**src/rtl/framebuffer_init_pkg.sv**
```systemverilog
// Shared constants for the framebuffer power-up clear logic.
// The state encoding is also consumed by the display controller.
package framebuffer_init_pkg;

  typedef enum logic [1:0] {
    FB_SETTLE = 2'd0,
    FB_CLEAR  = 2'd1,
    FB_DONE   = 2'd2
  } fb_state_e;

  // Width of the post-reset settle counter
  localparam int unsigned SETTLE_TIMER_WIDTH = 8;

  // The block reports busy in every state except the finished one
  function automatic logic fb_busy(input fb_state_e state);
    return (state != FB_DONE);
  endfunction

endpackage

```
**src/rtl/framebuffer_init_if.sv**
```systemverilog
// Write port between the framebuffer clearer and the memory arbiter.
interface framebuffer_init_if #(
  parameter int unsigned ADDR_WIDTH = 11,
  parameter int unsigned DATA_WIDTH = 16
);
  logic                  wr_en;
  logic [ADDR_WIDTH-1:0] wr_addr;
  logic [DATA_WIDTH-1:0] wr_data;
  logic                  wr_ready;

  modport master (output wr_en, output wr_addr, output wr_data, input wr_ready);
  modport slave  (input wr_en, input wr_addr, input wr_data, output wr_ready);
endinterface

```
**src/rtl/timeout_sync.sv**
```systemverilog
// Cycle timer: counts clock cycles while run is high and flags when the
// programmed number of cycles has elapsed. A value of zero is expired at once.
module timeout_sync #(
  parameter int unsigned COUNTER_WIDTH = 8
) (
  input  logic                     clk_in,
  input  logic                     reset,
  input  logic                     run,
  input  logic [COUNTER_WIDTH-1:0] value,
  output logic                     expired
);

  localparam logic [COUNTER_WIDTH-1:0] CNT_ZERO = {COUNTER_WIDTH{1'b0}};
  localparam logic [COUNTER_WIDTH-1:0] CNT_ONE  = {{(COUNTER_WIDTH-1){1'b0}}, 1'b1};

  logic [COUNTER_WIDTH-1:0] count_r;

  assign expired = (value == CNT_ZERO) || (count_r == (value - CNT_ONE));

  // Cycle counter: cleared when idle, saturates once the timeout is reached
  always_ff @(posedge clk_in or posedge reset) begin
    if (reset) begin
      count_r <= CNT_ZERO;
    end else if (!run) begin
      count_r <= CNT_ZERO;
    end else if (!expired) begin
      count_r <= count_r + CNT_ONE;
    end else begin
      count_r <= count_r;
    end
  end

endmodule

```
**src/rtl/framebuffer_init.sv**
```systemverilog
// Framebuffer initialiser: waits a settle period after reset, then sweeps
// every framebuffer address writing CLEAR_VALUE, and raises ready when done.
// A runtime re-clear can be requested once the first sweep has finished.
module framebuffer_init
  import framebuffer_init_pkg::*;
#(
  parameter int unsigned                 ADDR_WIDTH    = 11,
  parameter int unsigned                 DATA_WIDTH    = 16,
  parameter logic [DATA_WIDTH-1:0]       CLEAR_VALUE   = {DATA_WIDTH{1'b0}},
  parameter int unsigned                 SETTLE_CYCLES = 8
) (
  input  logic                clk_in,
  input  logic                reset,
  input  logic                start_clear,
  framebuffer_init_if.master  wr_bus,
  output logic                busy,
  output logic                ready,
  output logic                done_pulse
);

  localparam logic [ADDR_WIDTH-1:0] ADDR_ZERO = {ADDR_WIDTH{1'b0}};
  localparam logic [ADDR_WIDTH-1:0] ADDR_ONE  = {{(ADDR_WIDTH-1){1'b0}}, 1'b1};
  localparam logic [ADDR_WIDTH-1:0] ADDR_LAST = {ADDR_WIDTH{1'b1}};
  localparam logic [SETTLE_TIMER_WIDTH-1:0] SETTLE_VALUE =
    SETTLE_TIMER_WIDTH'(SETTLE_CYCLES);

  fb_state_e             state_r;
  fb_state_e             state_s;
  logic [ADDR_WIDTH-1:0] wr_addr_r;
  logic [ADDR_WIDTH-1:0] wr_addr_s;
  logic                  wr_en_r;
  logic                  busy_r;
  logic                  ready_r;
  logic                  done_pulse_r;
  logic                  done_pulse_s;
  logic                  settle_expired_s;
  logic                  write_fire_s;

  timeout_sync #(
    .COUNTER_WIDTH (SETTLE_TIMER_WIDTH)
  ) settle_timer (
    .clk_in  (clk_in),
    .reset   (reset),
    .run     (state_r == FB_SETTLE),
    .value   (SETTLE_VALUE),
    .expired (settle_expired_s)
  );

  assign write_fire_s = wr_en_r & wr_bus.wr_ready;

  // Next-state and next-address decode; address only moves on an accepted write
  always_comb begin
    state_s      = state_r;
    wr_addr_s    = wr_addr_r;
    done_pulse_s = 1'b0;
    case (state_r)
      FB_SETTLE: begin
        if (settle_expired_s) begin
          state_s   = FB_CLEAR;
          wr_addr_s = ADDR_ZERO;
        end else begin
          state_s   = FB_SETTLE;
        end
      end
      FB_CLEAR: begin
        if (write_fire_s) begin
          if (wr_addr_r == ADDR_LAST) begin
            // Last write accepted: a pending start_clear is deliberately ignored
            state_s      = FB_DONE;
            wr_addr_s    = ADDR_ZERO;
            done_pulse_s = 1'b1;
          end else begin
            wr_addr_s    = wr_addr_r + ADDR_ONE;
          end
        end else begin
          wr_addr_s = wr_addr_r;
        end
      end
      FB_DONE: begin
        wr_addr_s = ADDR_ZERO;
        if (start_clear) begin
          state_s = FB_CLEAR;
        end else begin
          state_s = FB_DONE;
        end
      end
      default: begin
        state_s   = FB_SETTLE;
        wr_addr_s = ADDR_ZERO;
      end
    endcase
  end

  // State and output registers; every output is a flop decoded from next state
  always_ff @(posedge clk_in or posedge reset) begin
    if (reset) begin
      state_r      <= FB_SETTLE;
      wr_addr_r    <= ADDR_ZERO;
      wr_en_r      <= 1'b0;
      busy_r       <= 1'b1;
      ready_r      <= 1'b0;
      done_pulse_r <= 1'b0;
    end else begin
      state_r      <= state_s;
      wr_addr_r    <= wr_addr_s;
      wr_en_r      <= (state_s == FB_CLEAR);
      busy_r       <= fb_busy(state_s);
      ready_r      <= (state_s == FB_DONE);
      done_pulse_r <= done_pulse_s;
    end
  end

  assign wr_bus.wr_en   = wr_en_r;
  assign wr_bus.wr_addr = wr_addr_r;
  assign wr_bus.wr_data = CLEAR_VALUE;
  assign busy           = busy_r;
  assign ready          = ready_r;
  assign done_pulse     = done_pulse_r;

endmodule

```
**src/flat_wrapper.sv**
```systemverilog
// flat-port wrapper written by rule: the top's interface ports become plain ports
module framebuffer_init_flat import framebuffer_init_pkg::*;
#(
  parameter int unsigned                 ADDR_WIDTH    = 11,
  parameter int unsigned                 DATA_WIDTH    = 16,
  parameter logic [DATA_WIDTH-1:0]       CLEAR_VALUE   = {DATA_WIDTH{1'b0}},
  parameter int unsigned                 SETTLE_CYCLES = 8
)
  (clk_in, reset, start_clear, busy, ready, done_pulse, wr_bus_wr_en, wr_bus_wr_addr, wr_bus_wr_data, wr_bus_wr_ready);
  framebuffer_init_if #(.ADDR_WIDTH(ADDR_WIDTH), .DATA_WIDTH(DATA_WIDTH)) wr_bus_i ();
  input  logic clk_in;
  input  logic reset;
  input  logic start_clear;
  output logic busy;
  output logic ready;
  output logic done_pulse;
  output wire logic [$bits(wr_bus_i.wr_en)-1:0] wr_bus_wr_en;
  output wire logic [$bits(wr_bus_i.wr_addr)-1:0] wr_bus_wr_addr;
  output wire logic [$bits(wr_bus_i.wr_data)-1:0] wr_bus_wr_data;
  input wire logic [$bits(wr_bus_i.wr_ready)-1:0] wr_bus_wr_ready;
  assign wr_bus_wr_en = wr_bus_i.wr_en;
  assign wr_bus_wr_addr = wr_bus_i.wr_addr;
  assign wr_bus_wr_data = wr_bus_i.wr_data;
  assign wr_bus_i.wr_ready = wr_bus_wr_ready;
  framebuffer_init #(.ADDR_WIDTH(ADDR_WIDTH), .DATA_WIDTH(DATA_WIDTH), .CLEAR_VALUE(CLEAR_VALUE), .SETTLE_CYCLES(SETTLE_CYCLES)) u_core (.clk_in(clk_in), .reset(reset), .start_clear(start_clear), .wr_bus(wr_bus_i), .busy(busy), .ready(ready), .done_pulse(done_pulse));
endmodule
```
**config.mk**
```make
export PLATFORM = asap7
export DESIGN_NAME = framebuffer_init_flat
export DESIGN_NICKNAME = d
export VERILOG_FILES = /design/src/rtl/framebuffer_init_pkg.sv /design/src/rtl/framebuffer_init_if.sv /design/src/rtl/timeout_sync.sv /design/src/rtl/framebuffer_init.sv /design/src/flat_wrapper.sv
export SDC_FILE = /design/constraint.sdc
export NUM_CORES = 1
export LEC_CHECK = 0
export ABC_AREA = 1
export BUFFER_PORTS_ARGS = -buffer_cell BUFx3_ASAP7_75t_R
export CORE_MARGIN = 1.2
export CORE_UTILIZATION = 35
export CORNER = WC
export DETAILED_ROUTE_END_ITERATION = 10
export PLACE_DENSITY_LB_ADDON = 0.08
export SLEW_MARGIN = 30
export SYNTH_ARGS = -nofsm -noshare
export SYNTH_HDL_FRONTEND = slang
export SYNTH_HIERARCHICAL = 1
export SYNTH_MINIMUM_KEEP_SIZE = 0
export SYNTH_SLANG_ARGS = --single-unit
```
**constraint.sdc**
```tcl
# times in ps, capacitances in fF
create_clock -name clk_in -period 695 [get_ports clk_in]
set_clock_uncertainty 5 [all_clocks]
set_input_delay 139 -clock clk_in [delete_from_list [all_inputs] [get_ports clk_in]]
set_output_delay 139 -clock clk_in [all_outputs]
set_load 1 [all_outputs]
```
**After elaboration in Yosys (flattened, before gate mapping)**

Cells that the tools add are included.

- Add/sub/neg operators: 2
- Equality and inequality tests: 10
- Multiplexer cells: 14
- Bitwise gates (word level): 1
- Reductions and logical operators: 2

Operator list:

| operator | count |
|---|---|
| $mux 11 | 3 |
| $pmux 11 s2 | 1 |
| $mux 8 | 2 |
| $add 11x1->11 const B | 1 |
| $eq 11x11->1 const B | 1 |
| $add 8x1->8 const B | 1 |
| $eq 8x3->1 const B | 1 |
| $mux 2 | 3 |
| $pmux 2 s3 | 1 |
| $eq 2x1->1 const B | 2 |
| $eq 2x2->1 const B | 2 |
| $mux 1 | 4 |
| $ne 2x1->1 const B | 2 |
| $ne 2x2->1 const B | 2 |
| $logic_not 2->1 | 1 |
| $reduce_and 2->1 | 1 |
| $and 1x1->1 | 1 |

- Register bits: 25
- Input bits: 4
- Output and inout port bits: 31
- Word-level logic and storage cells: 36

**Depth between registers and ports, before layout**

Gate-level depths: netlist of run 1.

- Depth in word-level cells: 5
- Gate-level depth with buffers: 15
- Mapped depth without buffers: 13

**Cells and area by module**

Netlist of run 1, hierarchy kept.

By module, submodules not included:

| module | instances | cells an instance | area an instance (sq um) | sequential area each (sq um) |
|---|---|---|---|---|
| timeout_sync | 1 | 146 | 17.992 | 3.033 |
| framebuffer_init | 1 | 124 | 15.878 | 5.686 |

**Worst setup path after synthesis of run 1**

Ideal clock, no wire load.

- Path type: register to register
- Start: reg u_core.settle_timer.count_r[1]
- End: reg u_core.wr_addr_r[1] (netlist: u_core/wr_bus.wr_addr[1])
- Library setup time: 38.9 ps
- Data arrival time: 485.4 ps
- Required time: 651.1 ps
- Path slack: 165.7 ps
- Cell stages (with the launch flop): 15
- Buffers on the path: 2
- Clock period less this slack: 529.3 ps
- Path through: DFFASRHQNx1 BUFx2 XNOR2x2 NAND2x1 NAND2x1 OAI21x1 NOR2x1 NAND3x1 OAI21x1 BUFx12f NOR2x2 NOR2x2 NAND2x2 OAI21x1 AOI21x1

- Longest elaborated chain between the ends: 3

Ends and longest elaborated chain:

| what | line | RTL |
|---|---|---|
| from (decl) | timeout_sync.sv:16 | `logic [COUNTER_WIDTH-1:0] count_r;` |
| from (signal assigned) | timeout_sync.sv:27 | `count_r <= count_r + CNT_ONE;` |
| from (signal assigned) | timeout_sync.sv:29 | `count_r <= count_r;` |
| $eq 8x3->1 | timeout_sync.sv:18 | `assign expired = (value == CNT_ZERO) \|\| (count_r == (value - CNT_ONE));` |
| named net u_core.settle_expired_s | framebuffer_init.sv:36 | `logic settle_expired_s;` |
| $ne 2x1->1 (no source line) | -- |  |
| $reduce_and 2->1 (no source line) | -- |  |
| to (signal assigned) | framebuffer_init.sv:105 | `wr_addr_r <= wr_addr_s;` |
| to (decl) | framebuffer_init.sv:29 | `logic [ADDR_WIDTH-1:0] wr_addr_r;` |

The timed path passes the listed nets, and every way through them passes these cells.
A chain may end at the register's enable or synchronous reset.

**Final worst setup path of run 1**

- Start: reg u_core.settle_timer.count_r[1]
- End: reg u_core.wr_en_r (netlist: u_core/wr_bus.wr_en)

- Longest elaborated chain between the ends: 4

Ends and longest elaborated chain:

| what | line | RTL |
|---|---|---|
| $eq 8x3->1 | timeout_sync.sv:18 |  |
| named net u_core.settle_expired_s | framebuffer_init.sv:36 |  |
| $mux 1 | framebuffer_init.sv:58 | `if (settle_expired_s) begin` |
| $pmux 2 s3 | framebuffer_init.sv:56 | `case (state_r)` |
| named net u_core.state_s[0] | framebuffer_init.sv:28 | `fb_state_e state_s;` |
| $eq 2x1->1 | framebuffer_init.sv:106 | `wr_en_r <= (state_s == FB_CLEAR);` |
| to (signal assigned) | framebuffer_init.sv:106 |  |
| to (decl) | framebuffer_init.sv:31 | `logic wr_en_r;` |

The timed path passes the listed nets, and every way through them passes these cells.

==> metrics.md, run 1 <==
| Metric | Value |
|---|---|
| CP arrival | `588 ps` |
| Netlist area before placement | `~34 um2` |
| Number of post-CTS setup repair buffers | `0` |
| Number of setup violations in the final report | `0` |
| Capturing element type of the critical path | `register` |
| Worst supply voltage drop on vdd | `0.814 mV` |
| Fraction of the yosys area taken by sequential cells | `25.7%` |
| Number of standard-cell rows in the floorplan | `35` |
| Quantity of hold-fixing buffers added after cts | `0` |
| CTS tree | `done` |
| Highest cell delay on the worst timing path | `between 100 and 150 ps` |
| Number of pins with negative max-slew slack in the final report | `0` |
| Inserted Clock Buffers | `3` |
| Share of layout cells above drive strength 1 | `22.6%` |
| Detailed-placement wirelength estimate | `462 um` |
| Source-to-sink clock delay at the later pin of the worst-skew pair | `approximately 73 ps` |
| Count of final hold-check violations | `0` |
| Measured slew at the worst slew-check pin | `152 ps` |
| Total power density per cell area | `about 2200 nW/um2` |
| Num ports | `35` |
| Number of clock sinks seen by CTS | `23` |
| Number of DRC markers after the initial detailed-route iteration | `21` |
| Per-cell routed wire length | `between 1 and 1.5 um` |
| Post-Synthesis Cells | `270` |
| Maximum frequency from static timing analysis | `between 1500 and 2000 MHz` |
| Leak Pwr | `391 nW` |
| Total iterations of the first detailed-routing run | `3` |
| Wire length of the first global-routing pass | `just over 900 um` |
| DRC violation count after routing | `0` |
| Path category of the worst min-delay check | `in -> async` |
| Category of the most critical setup path | `reg -> reg` |
| Yosys Warn Count | `34` |
| Post-route minimum period | `539 ps` |
| Number of diodes added for antenna fixing | `0` |
| Vertical die dimension | `about 12 um` |
| Largest net degree at the start of global routing | `14` |
| Max-slew headroom | `52.3%` |
| Fraction of the cycle the final worst path needs | `between 70 and 80%` |
| Horizontal extent of the die | `12.2 um` |
| Cell chain of the critical path | `XNOR2x2 > NAND2x1 > NAND2x1 > OAI21x1 > NOR2x1 > NAND3x1 > OAI21x1 > BUFx2 > AND3x1 > OR3x1 > AO21x1` |
| Final wirelength | `540 um` |
| Vias/cell | `5.34` |
| Layout overhead on the synthesized area | `11.9%` |
| Distinct cell type count after synthesis | `35` |
| Clk slew on worst S/H paths | `63 ps` |
| Pre-CTS setup slack | `156 ps` |
| Total of max-cap violations | `0` |
| Worst setup margin | `156 ps` |
| Number of nets still failing antenna checks after routing | `0` |
| Total Negative Setup Slacks | `0 ps` |
| Setup crit start kind | `register` |
| Critical path fanouts, max | `9` |
| Net total in the final layout | `328` |
| Unrepaired setup endpoints after global routing | `no` |
| Vias in the first global route | `2043` |
| Floorplan die area | `about 150 um2` |
| IO Port Bufs | `18` |
| Starting Density | `between 30% and 40%` |
| Post-layout util | `around two fifths` |
| Total overflow reported by the global router | `0` |
| Number of synthesized register bits | `23` |
| Post-Synthesis Mean Instance Area | `~0.13 um2` |
| RePlAce Congestion | `0.511` |
| Via count | `2097` |
| Run status | `finished clean` |
| Buffer depth of the longest clock path | `2` |
| Clock root buffer | `BUFx2_ASAP7_75t_R` |
| # H-tree levels | `1` |
| CP max stage cell | `DFFASRHQNx1_ASAP7_75t_R` |
| GRT Resource Usage Total | `4.67%` |
| WP data required | `~740 ps` |
| Core region area | `92.4 um2` |
| Total of cells resized after clock tree synthesis | `0` |
worst paths after layout:
path | startpoint | end | slack (ps) | cells past startpoint
hold reg to reg | u_core/wr_bus.wr_addr[7]$_DFFE_PP0P_ | u_core/wr_bus.wr_addr[7]$_DFFE_PP0P_ | 88 | 1
setup / recovery | u_core/settle_timer/count_r[1]$_DFFE_PP0P_ | u_core/wr_bus.wr_en$_DFF_PP0_ | 156 | 11
setup reg to reg | u_core/settle_timer/count_r[1]$_DFFE_PP0P_ | u_core/wr_bus.wr_en$_DFF_PP0_ | 156 | 11
min in group clk_in | u_core/wr_bus.wr_addr[7]$_DFFE_PP0P_ | u_core/wr_bus.wr_addr[7]$_DFFE_PP0P_ | 88 | 1
hold / removal | reset | u_core/wr_bus.wr_addr[4]$_DFFE_PP0P_ | 52 | 2
max in group asynchronous | reset | u_core/busy$_DFF_PP1_ | 510 | 3
layer usage:
layer  global-route usage, %  share of wire [%]  wire length (um)  vias up
M1                         -                  -                 -      865
M2                      10.1                 40               218     1153
M3                      9.72                 50               271       56
M4                      1.28                5.4                29       23
M5                      1.56                3.9                21        0
M6                         0                  0                 0        0
M7                         0                  0                 0        -
final cells by class:
| cell class | count | area (um2) |
|---|---|---|
| well taps | 70 | 2.04 |
| repair buffers | 20 | 1.72 |
| clock buffers | 4 | 0.423 |
| inverters | 48 | 2.33 |
| tie cells | 57 | 2.49 |
| multi-input cells | 171 | 20.2 |
| fillers | 520 | 54.5 |
| flip-flops and latches | 23 | 8.72 |
power breakdown:
| part | switching, mW | leakage [nW] | internal [mW] | total (mW) |
|---|---|---|---|---|
| registers | 0.00568 | 48.2 | 0.0263 | 0.0321 |
| logic | 0.0176 | 336 | 0.0146 | 0.0325 |
| clock network | 0.00955 | 7.07 | 0.00823 | 0.0178 |
| total | 0.0329 | 391 | 0.0491 | 0.0824 |
critical path, delay by kind of cell, from the launching register on:
kind            cells  cell delay (ps)
simple gates        6              158
compound gates      3               78
buf+inv             1               78
flops               1              142
xor+xnor            1               58
logic make-up after synthesis:
| family | after synthesis | synth area share, % |
|---|---|---|
| flops | 23 | 25.7 |
| buf+inv | 73 | 14.3 |
| other cells | 3 | 0.387 |
| compound gates | 55 | 18.1 |
| simple gates | 106 | 36.6 |
| xor+xnor | 10 | 4.82 |
cells in the mapped netlist (all sizes together):
cell / n / area, um2
OAI21: 23 / 2.68
XOR2: 9 / 1.47
XNOR2: 1 / 0.160
AND4: 1 / 0.102
OR3: 4 / 0.350
TIEHI: 2 / 0.0875
AO21: 8 / 0.700
NOR3: 8 / 1.55
AOI21: 21 / 2.45
BUF: 25 / 2.52
NOR2: 32 / 3.15
OR4: 1 / 0.102
AND3: 6 / 0.525
NAND2: 35 / 3.82
OA21: 3 / 0.306
NAND3: 11 / 1.90
DFFASRHQN: 23 / 8.72
TIELO: 1 / 0.0437
INV: 48 / 2.33
AND2: 8 / 0.904
sequential cells by signal, indices dropped and copies added (netlist names):
register and cells:
u_core/wr_bus.wr_addr 11, u_core/settle_timer/count_r 8, u_core/busy 1, u_core/done_pulse 1
u_core/state_r 1, u_core/wr_bus.wr_en 1
metrics by stage:
stage | cell area [um2] | hold slack (ps) | total power [mW] | cells
floorplan | 36.2 | 82.5 | 0.0590 | 324
global placement | 37.5 | 89.7 | 0.0654 | 389
detailed placement | 37.5 | 90.6 | 0.0654 | 389
CTS | 37.9 | 49.2 | 0.0832 | 393
global route | 37.9 | 47.2 | 0.0866 | 393
finish | 37.9 | 52.0 | 0.0824 | 393
cell usage in the layout, fill, tap and decap left out, types with 2 or more instances in the layout:
master / n
AOI21x1_ASAP7_75t_R: 21
OAI21x1_ASAP7_75t_R: 23
NOR3x2_ASAP7_75t_R: 2
BUFx2_ASAP7_75t_R: 5
AND2x2_ASAP7_75t_R: 5
NAND2x1_ASAP7_75t_R: 22
NAND2x2_ASAP7_75t_R: 13
AND3x1_ASAP7_75t_R: 6
NAND3x1_ASAP7_75t_R: 10
XOR2x2_ASAP7_75t_R: 7
NOR2x2_ASAP7_75t_R: 6
OA21x2_ASAP7_75t_R: 3
TIELOx1_ASAP7_75t_R: 32
AND2x4_ASAP7_75t_R: 2
INVx2_ASAP7_75t_R: 4
XOR2x1_ASAP7_75t_R: 2
BUFx3_ASAP7_75t_R: 18
AO21x1_ASAP7_75t_R: 8
DFFASRHQNx1_ASAP7_75t_R: 23
TIEHIx1_ASAP7_75t_R: 25
INVx1_ASAP7_75t_R: 40
INVx4_ASAP7_75t_R: 2
OR3x1_ASAP7_75t_R: 4
NOR3x1_ASAP7_75t_R: 6
NOR2x1_ASAP7_75t_R: 26
(Power assumes the default switching activity.)
==> inputs of run 2 (changes only) <==
- clock period: 695 -> 520 ps (I/O delays scaled with it)
==> run 2 against run 1 <==
  * Sequential power increased by 34%
  * First-iteration DRC count decreased by 33%
  * Final area increased by 1.9%
  * Final cell count increased by 2.8%
  * Worst setup slack got worse by 130 ps
  * Critical path type unchanged
  * Critical endpoint is now u_core/wr_bus.wr_addr[9]$_DFFE_PP0P_
  * Largest power group unchanged
==> metrics.md, run 2 (same netlist as run 1, synthesis figures left out) <==
| Metric | Value |
|---|---|
| Fraction of the cycle the final worst path needs | `94.9% (+17 points)` |
| Post-route M2 wirelength | `245 um (+12%)` |
| Number of DRC markers after the initial detailed-route iteration | `14 (-33%)` |
| Floorplan die area | `150 um2 (unchanged)` |
| Per-cell routed wire length | `1.37 um (-0.20%)` |
| Number of post-CTS setup repair buffers | `0 (unchanged)` |
| Number of clock sinks seen by CTS | `23 (unchanged)` |
| Path category of the worst min-delay check | `in -> async` |
| Wire length of the first global-routing pass | `957 um (+4.1%)` |
| Number of standard-cell rows in the floorplan | `35 (unchanged)` |
| Starting Density | `36.7% (unchanged)` |
| Via count | `2097 (unchanged)` |
| Number of buffer and inverter stages on the critical path | `0 (-1)` |
| IO Port Bufs | `18 (unchanged)` |
| Total power density per cell area | `2750 nW/um2 (+26%)` |
| Number of nets still failing antenna checks after routing | `0 (unchanged)` |
| CP top delay family | `simple AND/OR/NAND/NOR gates` |
| Register-to-register setup slack | `27 ps (-129 ps)` |
| Capturing element type of the critical path | `register` |
| CTS tree | `done` |
| Detailed-routed wire length on M3 | `256 um (-5.5%)` |
| Buffer depth of the longest clock path | `2 (unchanged)` |
| GRT Resource Usage Total | `4.87% (+0.20 points)` |
| Cell chain of the critical path | `XNOR2x2 > NAND2x1 > NAND2x1 > OAI21x1 > NOR2x1 > NAND3x1 > OAI21x1 > NOR2x2 > NOR2x2 > NAND2x2 > OAI21x1 > AOI21x1` |
| Max-slew headroom | `56.0% (+3.6 points)` |
| Number of pins with negative max-slew slack in the final report | `0 (unchanged)` |
| Total iterations of the first detailed-routing run | `3 (unchanged)` |
| Net total in the final layout | `339 (+3.4%)` |
| Post-route minimum period | `493 ps (-45.6 ps)` |
| RePlAce Congestion | `0.521 (+1.9%)` |
| Num ports | `35 (unchanged)` |
| Total of cells resized after clock tree synthesis | `0 (unchanged)` |
| Placed instance area | `38.3 um2 (+2.3%)` |
| WP data required | `561 ps (-183 ps)` |
| Most used cells in the layout excluding fill and tap cells | `40 x INVx1_ASAP7_75t_R, 32 x TIELOx1_ASAP7_75t_R, 26 x NOR2x1_ASAP7_75t_R` |
| Critical path fanouts, max | `8 (-1)` |
| CP max stage cell | `DFFASRHQNx1_ASAP7_75t_R` |
| CP arrival | `535 ps (-54 ps)` |
| Total overflow reported by the global router | `0 (unchanged)` |
| Vias/cell | `5.19 (-2.7%)` |
| Source-to-sink clock delay at the later pin of the worst-skew pair | `74 ps (about the same)` |
| Depth of the worst register-to-register path | `12 (+1)` |
| Measured slew at the worst slew-check pin | `141 ps (-11.6 ps)` |
| Run status | `finished clean` |
| Quantity of hold-fixing buffers added after cts | `0 (unchanged)` |
| Total Negative Setup Slacks | `0 ps (unchanged)` |
| Worst supply voltage drop on vdd | `0.821 mV (+0.89%)` |
| Setup crit start kind | `register` |
| Core region area | `92.4 um2 (unchanged)` |
| Category of the most critical setup path | `reg -> reg` |
| Vertical die dimension | `12.2 um (unchanged)` |
| Launch instance of the worst register-to-register path | `u_core/settle_timer/count_r[1]$_DFFE_PP0P_` |
| Vias in the first global route | `2063 (+0.98%)` |
| Fillers | `502 (-3.5%)` |
| Most common cell after layout, fill and taps aside | `INVx1_ASAP7_75t_R` |
| Detailed-placement wirelength estimate | `483 um (+4.6%)` |
| Finished layout cell area | `38.6 um2 (+1.9%)` |
| Unrepaired setup endpoints after global routing | `no` |
| Design Power | `0.106 mW (+29%)` |
| Total of max-cap violations | `0 (unchanged)` |
| Leak Pwr | `409 nW (+4.6%)` |
| Critical path's most frequent cell | `OAI21x1_ASAP7_75t_R` |
| # H-tree levels | `1 (unchanged)` |
| Largest net degree at the start of global routing | `13 (-1)` |
| DRC violation count after routing | `0 (unchanged)` |
| Count of final hold-check violations | `0 (unchanged)` |
| Highest cell delay on the worst timing path | `103 ps (-38 ps)` |
| Clk slew on worst S/H paths | `66 ps (+3 ps)` |
| Number of setup violations in the final report | `0 (unchanged)` |
| Maximum frequency from static timing analysis | `2030 MHz (+9.2%)` |
| Horizontal extent of the die | `12.2 um (unchanged)` |
| Layout overhead on the synthesized area | `14.0%` |
| Worst flop-to-flop path endpoint | `u_core/wr_bus.wr_addr[9]$_DFFE_PP0P_` |
| M4 wire len | `26 um (-10%)` |
| Max FFs per register | `11 (unchanged)` |
| Share of layout cells above drive strength 1 | `25.1% (+2.5 points)` |
| Inserted Clock Buffers | `3 (unchanged)` |
| Clock root buffer | `BUFx2_ASAP7_75t_R` |
| Number of diodes added for antenna fixing | `0 (unchanged)` |
| Final wirelength | `554 um (+2.6%)` |
[run 2: layout make-up]
cell class | count | area [um2] | area share (%)
clock buffers | 4 | 0.292 | 0.755
inverters | 48 | 2.33 | 6.04
multi-input cells | 171 | 20.2 | 52.2
flip-flops and latches | 23 | 8.72 | 22.6
well taps | 70 | 2.04 | 5.29
tie cells | 57 | 2.49 | 6.46
repair buffers | 31 | 2.58 | 6.68
[run 2: metrics by stage]
stage	hold slack [ps]	util, %	worst slack, ps	cells
5_1_grt	19.4	41.8	3.51	404
3_5_place_dp	91.7	41.5	30.7	400
3_3_place_gp	92.0	41.3	36.0	398
2_1_floorplan	82.5	-	-0.632	324
6_report	23.9	41.8	26.7	404
4_1_cts	21.3	41.8	25.5	404
[run 2: metal layers]
layer / vias to the layer above / part of all wire (%) / GRT usage (%)
M1: 886 / - / -
M2: 1129 / 44 / 11.6
M3: 57 / 46 / 9.15
M4: 25 / 4.7 / 1.28
M5: 0 / 4.5 / 1.81
M6: 0 / 0 / 0
M7: - / 0 / 0
[run 2: power breakdown]
group          leakage, nW  switching (mW)  internal, mW  total, mW
sequential            48.2         0.00782        0.0352     0.0431
combinational          357          0.0236        0.0197     0.0437
clock                 3.77          0.0131       0.00612     0.0193
[run 2: worst max path at each step]
| stage | from | end | slack, ps | cells past startpoint |
|---|---|---|---|---|
| after floorplan | u_core/settle_timer/count_r[1]$_DFFE_PP0P_ | u_core/wr_bus.wr_addr[1]$_DFFE_PP0P_ | -0.6 | 14 |
| after global placement | u_core/settle_timer/count_r[1]$_DFFE_PP0P_ | u_core/wr_bus.wr_addr[1]$_DFFE_PP0P_ | 36 | 12 |
| after detailed placement | u_core/settle_timer/count_r[1]$_DFFE_PP0P_ | u_core/wr_bus.wr_addr[1]$_DFFE_PP0P_ | 31 | 12 |
| after CTS | u_core/settle_timer/count_r[1]$_DFFE_PP0P_ | u_core/wr_bus.wr_addr[9]$_DFFE_PP0P_ | 26 | 12 |
| after global routing | u_core/settle_timer/count_r[1]$_DFFE_PP0P_ | u_core/wr_bus.wr_addr[9]$_DFFE_PP0P_ | 4 | 12 |
| final | u_core/settle_timer/count_r[1]$_DFFE_PP0P_ | u_core/wr_bus.wr_addr[9]$_DFFE_PP0P_ | 27 | 12 |
==> inputs of run 3 (changes only) <==
- CORE_ASPECT_RATIO: unset -> 1.4
==> run 3 against run 2 <==
  * Flip-flop and latch count unchanged
  * Global-route usage up 0.084 points
  * Clock power up 45%
  * Via count up 0.43%
  * Die area up 0.43%
  * Power up 7.9%
  * Non-clock buffer count down 2
  * Worst setup slack better by 3.2 ps
  * Largest power group unchanged
==> metrics.md, run 3 (same netlist as run 1, synthesis figures left out) <==
| Metric | Value |
|---|---|
| Category of the most critical setup path | `reg -> reg` |
| Source-to-sink clock delay at the later pin of the worst-skew pair | `78 ps (+4 ps)` |
| Per-cell routed wire length | `1.32 um (-3.9%)` |
| Post-route minimum period | `490 ps (-3.21 ps)` |
| Layout overhead on the synthesized area | `15.3%` |
| Filler-free cell count of the finished design | `416 (+3.0%)` |
| Worst supply voltage drop on vdd | `1.01 mV (+22%)` |
| Vertical die dimension | `14.0 um (+15%)` |
| Quantity of hold-fixing buffers added after cts | `0 (unchanged)` |
| Measured slew at the worst slew-check pin | `135 ps (-6.10 ps)` |
| Number of buffer and inverter stages on the critical path | `0 (unchanged)` |
| Most used cells in the layout excluding fill and tap cells | `40 x INVx1_ASAP7_75t_R, 32 x TIELOx1_ASAP7_75t_R, 26 x NOR2x1_ASAP7_75t_R` |
| Run status | `finished clean` |
| Buffer depth of the longest clock path | `2 (unchanged)` |
| Total iterations of the first detailed-routing run | `2 (-1)` |
| DRC violation count after routing | `0 (unchanged)` |
| RePlAce Congestion | `0.492 (-5.7%)` |
| CP top delay family | `simple AND/OR/NAND/NOR gates` |
| Count of final hold-check violations | `0 (unchanged)` |
| Max FFs per register | `11 (unchanged)` |
| CP arrival | `538 ps (+3 ps)` |
| Largest net degree at the start of global routing | `14 (+1)` |
| Final wirelength | `548 um (-1.1%)` |
| Post-route M2 wirelength | `187 um (-24%)` |
| Total power density per cell area | `2930 nW/um2 (+6.7%)` |
| Clk slew on worst S/H paths | `40 ps (-26 ps)` |
| Fraction of the cycle the final worst path needs | `94.2% (-0.62 points)` |
| Most common cell after layout, fill and taps aside | `INVx1_ASAP7_75t_R` |
| Setup crit start kind | `register` |
| Detailed-routed wire length on M3 | `313 um (+22%)` |
| Net total in the final layout | `337 (-0.59%)` |
| Number of post-CTS setup repair buffers | `0 (unchanged)` |
| Share of layout cells above drive strength 1 | `24.7% (-0.45 points)` |
| Cell chain of the critical path | `XNOR2x2 > NAND2x1 > NAND2x1 > OAI21x1 > NOR2x1 > NAND3x1 > OAI21x1 > NOR2x2 > NOR2x2 > NAND2x2 > OAI21x1 > AOI21x1` |
| Unrepaired setup endpoints after global routing | `no` |
| Horizontal extent of the die | `10.7 um (-12%)` |
| Critical path's most frequent cell | `OAI21x1_ASAP7_75t_R` |
| Number of nets still failing antenna checks after routing | `0 (unchanged)` |
| Via count | `2106 (+0.43%)` |
| Post-layout util | `41.7% (-0.14 points)` |
| Wire length of the first global-routing pass | `951 um (-0.63%)` |
| Floorplan die area | `150 um2 (+0.43%)` |
| Inserted Clock Buffers | `3 (unchanged)` |
| # H-tree levels | `1 (unchanged)` |
| Number of setup violations in the final report | `0 (unchanged)` |
| Num ports | `35 (unchanged)` |
| Fillers | `556 (+11%)` |
| Max-slew headroom | `57.9% (+1.9 points)` |
| Clock root buffer | `BUFx4_ASAP7_75t_R` |
| WP data required | `568 ps (+7 ps)` |
| Capturing element type of the critical path | `register` |
| Total overflow reported by the global router | `0 (unchanged)` |
| Number of diodes added for antenna fixing | `0 (unchanged)` |
| Vias in the first global route | `2082 (+0.92%)` |
| Vias/cell | `5.06 (-2.5%)` |
| CTS tree | `done` |
| Total Negative Setup Slacks | `0 ps (unchanged)` |
| Critical path fanouts, max | `8 (unchanged)` |
| Highest cell delay on the worst timing path | `97 ps (-7 ps)` |
| Detailed-placement wirelength estimate | `485 um (+0.39%)` |
| Starting Density | `36.1% (-0.52 points)` |
| Total of cells resized after clock tree synthesis | `0 (unchanged)` |
| Number of DRC markers after the initial detailed-route iteration | `41 (+27)` |
| Finished layout cell area | `39.0 um2 (+1.1%)` |
| Number of standard-cell rows in the floorplan | `42 (+20%)` |
| M4 wire len | `19 um (-27%)` |
| Leak Pwr | `410 nW (+0.37%)` |
| Path category of the worst min-delay check | `in -> async` |
| GRT Resource Usage Total | `4.96% (+0.084 points)` |
| Maximum frequency from static timing analysis | `2040 MHz (+0.65%)` |
| Total of max-cap violations | `0 (unchanged)` |
| Number of pins with negative max-slew slack in the final report | `0 (unchanged)` |
| CP max stage cell | `DFFASRHQNx1_ASAP7_75t_R` |
| Core region area | `93.7 um2 (+1.4%)` |
| Inst Count DP | `412 (+3.0%)` |
| Placed instance area | `38.5 um2 (+0.53%)` |
| IO Port Bufs | `18 (unchanged)` |
| Number of clock sinks seen by CTS | `23 (unchanged)` |
run 3: worst paths after layout:
| check | cells past startpoint | slack, ps | startpoint | endpoint |
|---|---|---|---|---|
| setup / recovery | 12 | 30 | u_core/settle_timer/count_r[1]$_DFFE_PP0P_ | u_core/wr_bus.wr_addr[1]$_DFFE_PP0P_ |
| min in group clk_in | 4 | 70 | start_clear | u_core/state_r[1]$_DFF_PP0_ |
| hold reg to reg | 1 | 89 | u_core/wr_bus.wr_addr[9]$_DFFE_PP0P_ | u_core/wr_bus.wr_addr[9]$_DFFE_PP0P_ |
| max in group asynchronous | 3 | 362 | reset | u_core/state_r[1]$_DFF_PP0_ |
| hold / removal | 2 | 38 | reset | u_core/settle_timer/count_r[3]$_DFFE_PP0P_ |
| setup reg to reg | 12 | 30 | u_core/settle_timer/count_r[1]$_DFFE_PP0P_ | u_core/wr_bus.wr_addr[1]$_DFFE_PP0P_ |
run 3: final cells by class:
type	instances	area (um2)	area share, %
multi-input cells	171	20.2	51.6
tie cells	57	2.49	6.39
repair buffers	29	2.38	6.09
clock buffers	4	0.510	1.31
flip-flops and latches	23	8.72	22.3
well taps	84	2.45	6.27
inverters	48	2.33	5.97
run 3: per-layer routing:
layer / share of wire [%] / up-vias / GRT usage, %
M4: 3.5 / 31 / 1.15
M7: 0 / - / 0
M6: 0 / 0 / 0
M5: 5.1 / 0 / 2.23
M3: 57 / 53 / 11.4
M2: 34 / 1141 / 9.02
M1: - / 881 / -
run 3: power by group:
| group | total (mW) | internal [mW] | switching [mW] |
|---|---|---|---|
| combinational | 0.0434 | 0.0195 | 0.0235 |
| clock | 0.0279 | 0.0145 | 0.0134 |
| sequential | 0.0431 | 0.0353 | 0.00780 |
run 3: through the flow:
stage / hold WS (ps) / total power [mW] / setup WS, ps
2_1_floorplan: 82.5 / 0.0788 / -0.632
3_3_place_gp: 90.3 / 0.0878 / 34.3
3_5_place_dp: 87.5 / 0.0875 / 29.0
4_1_cts: 40.5 / 0.115 / 27.4
5_1_grt: 41.5 / 0.120 / 4.22
6_report: 38.5 / 0.114 / 29.9
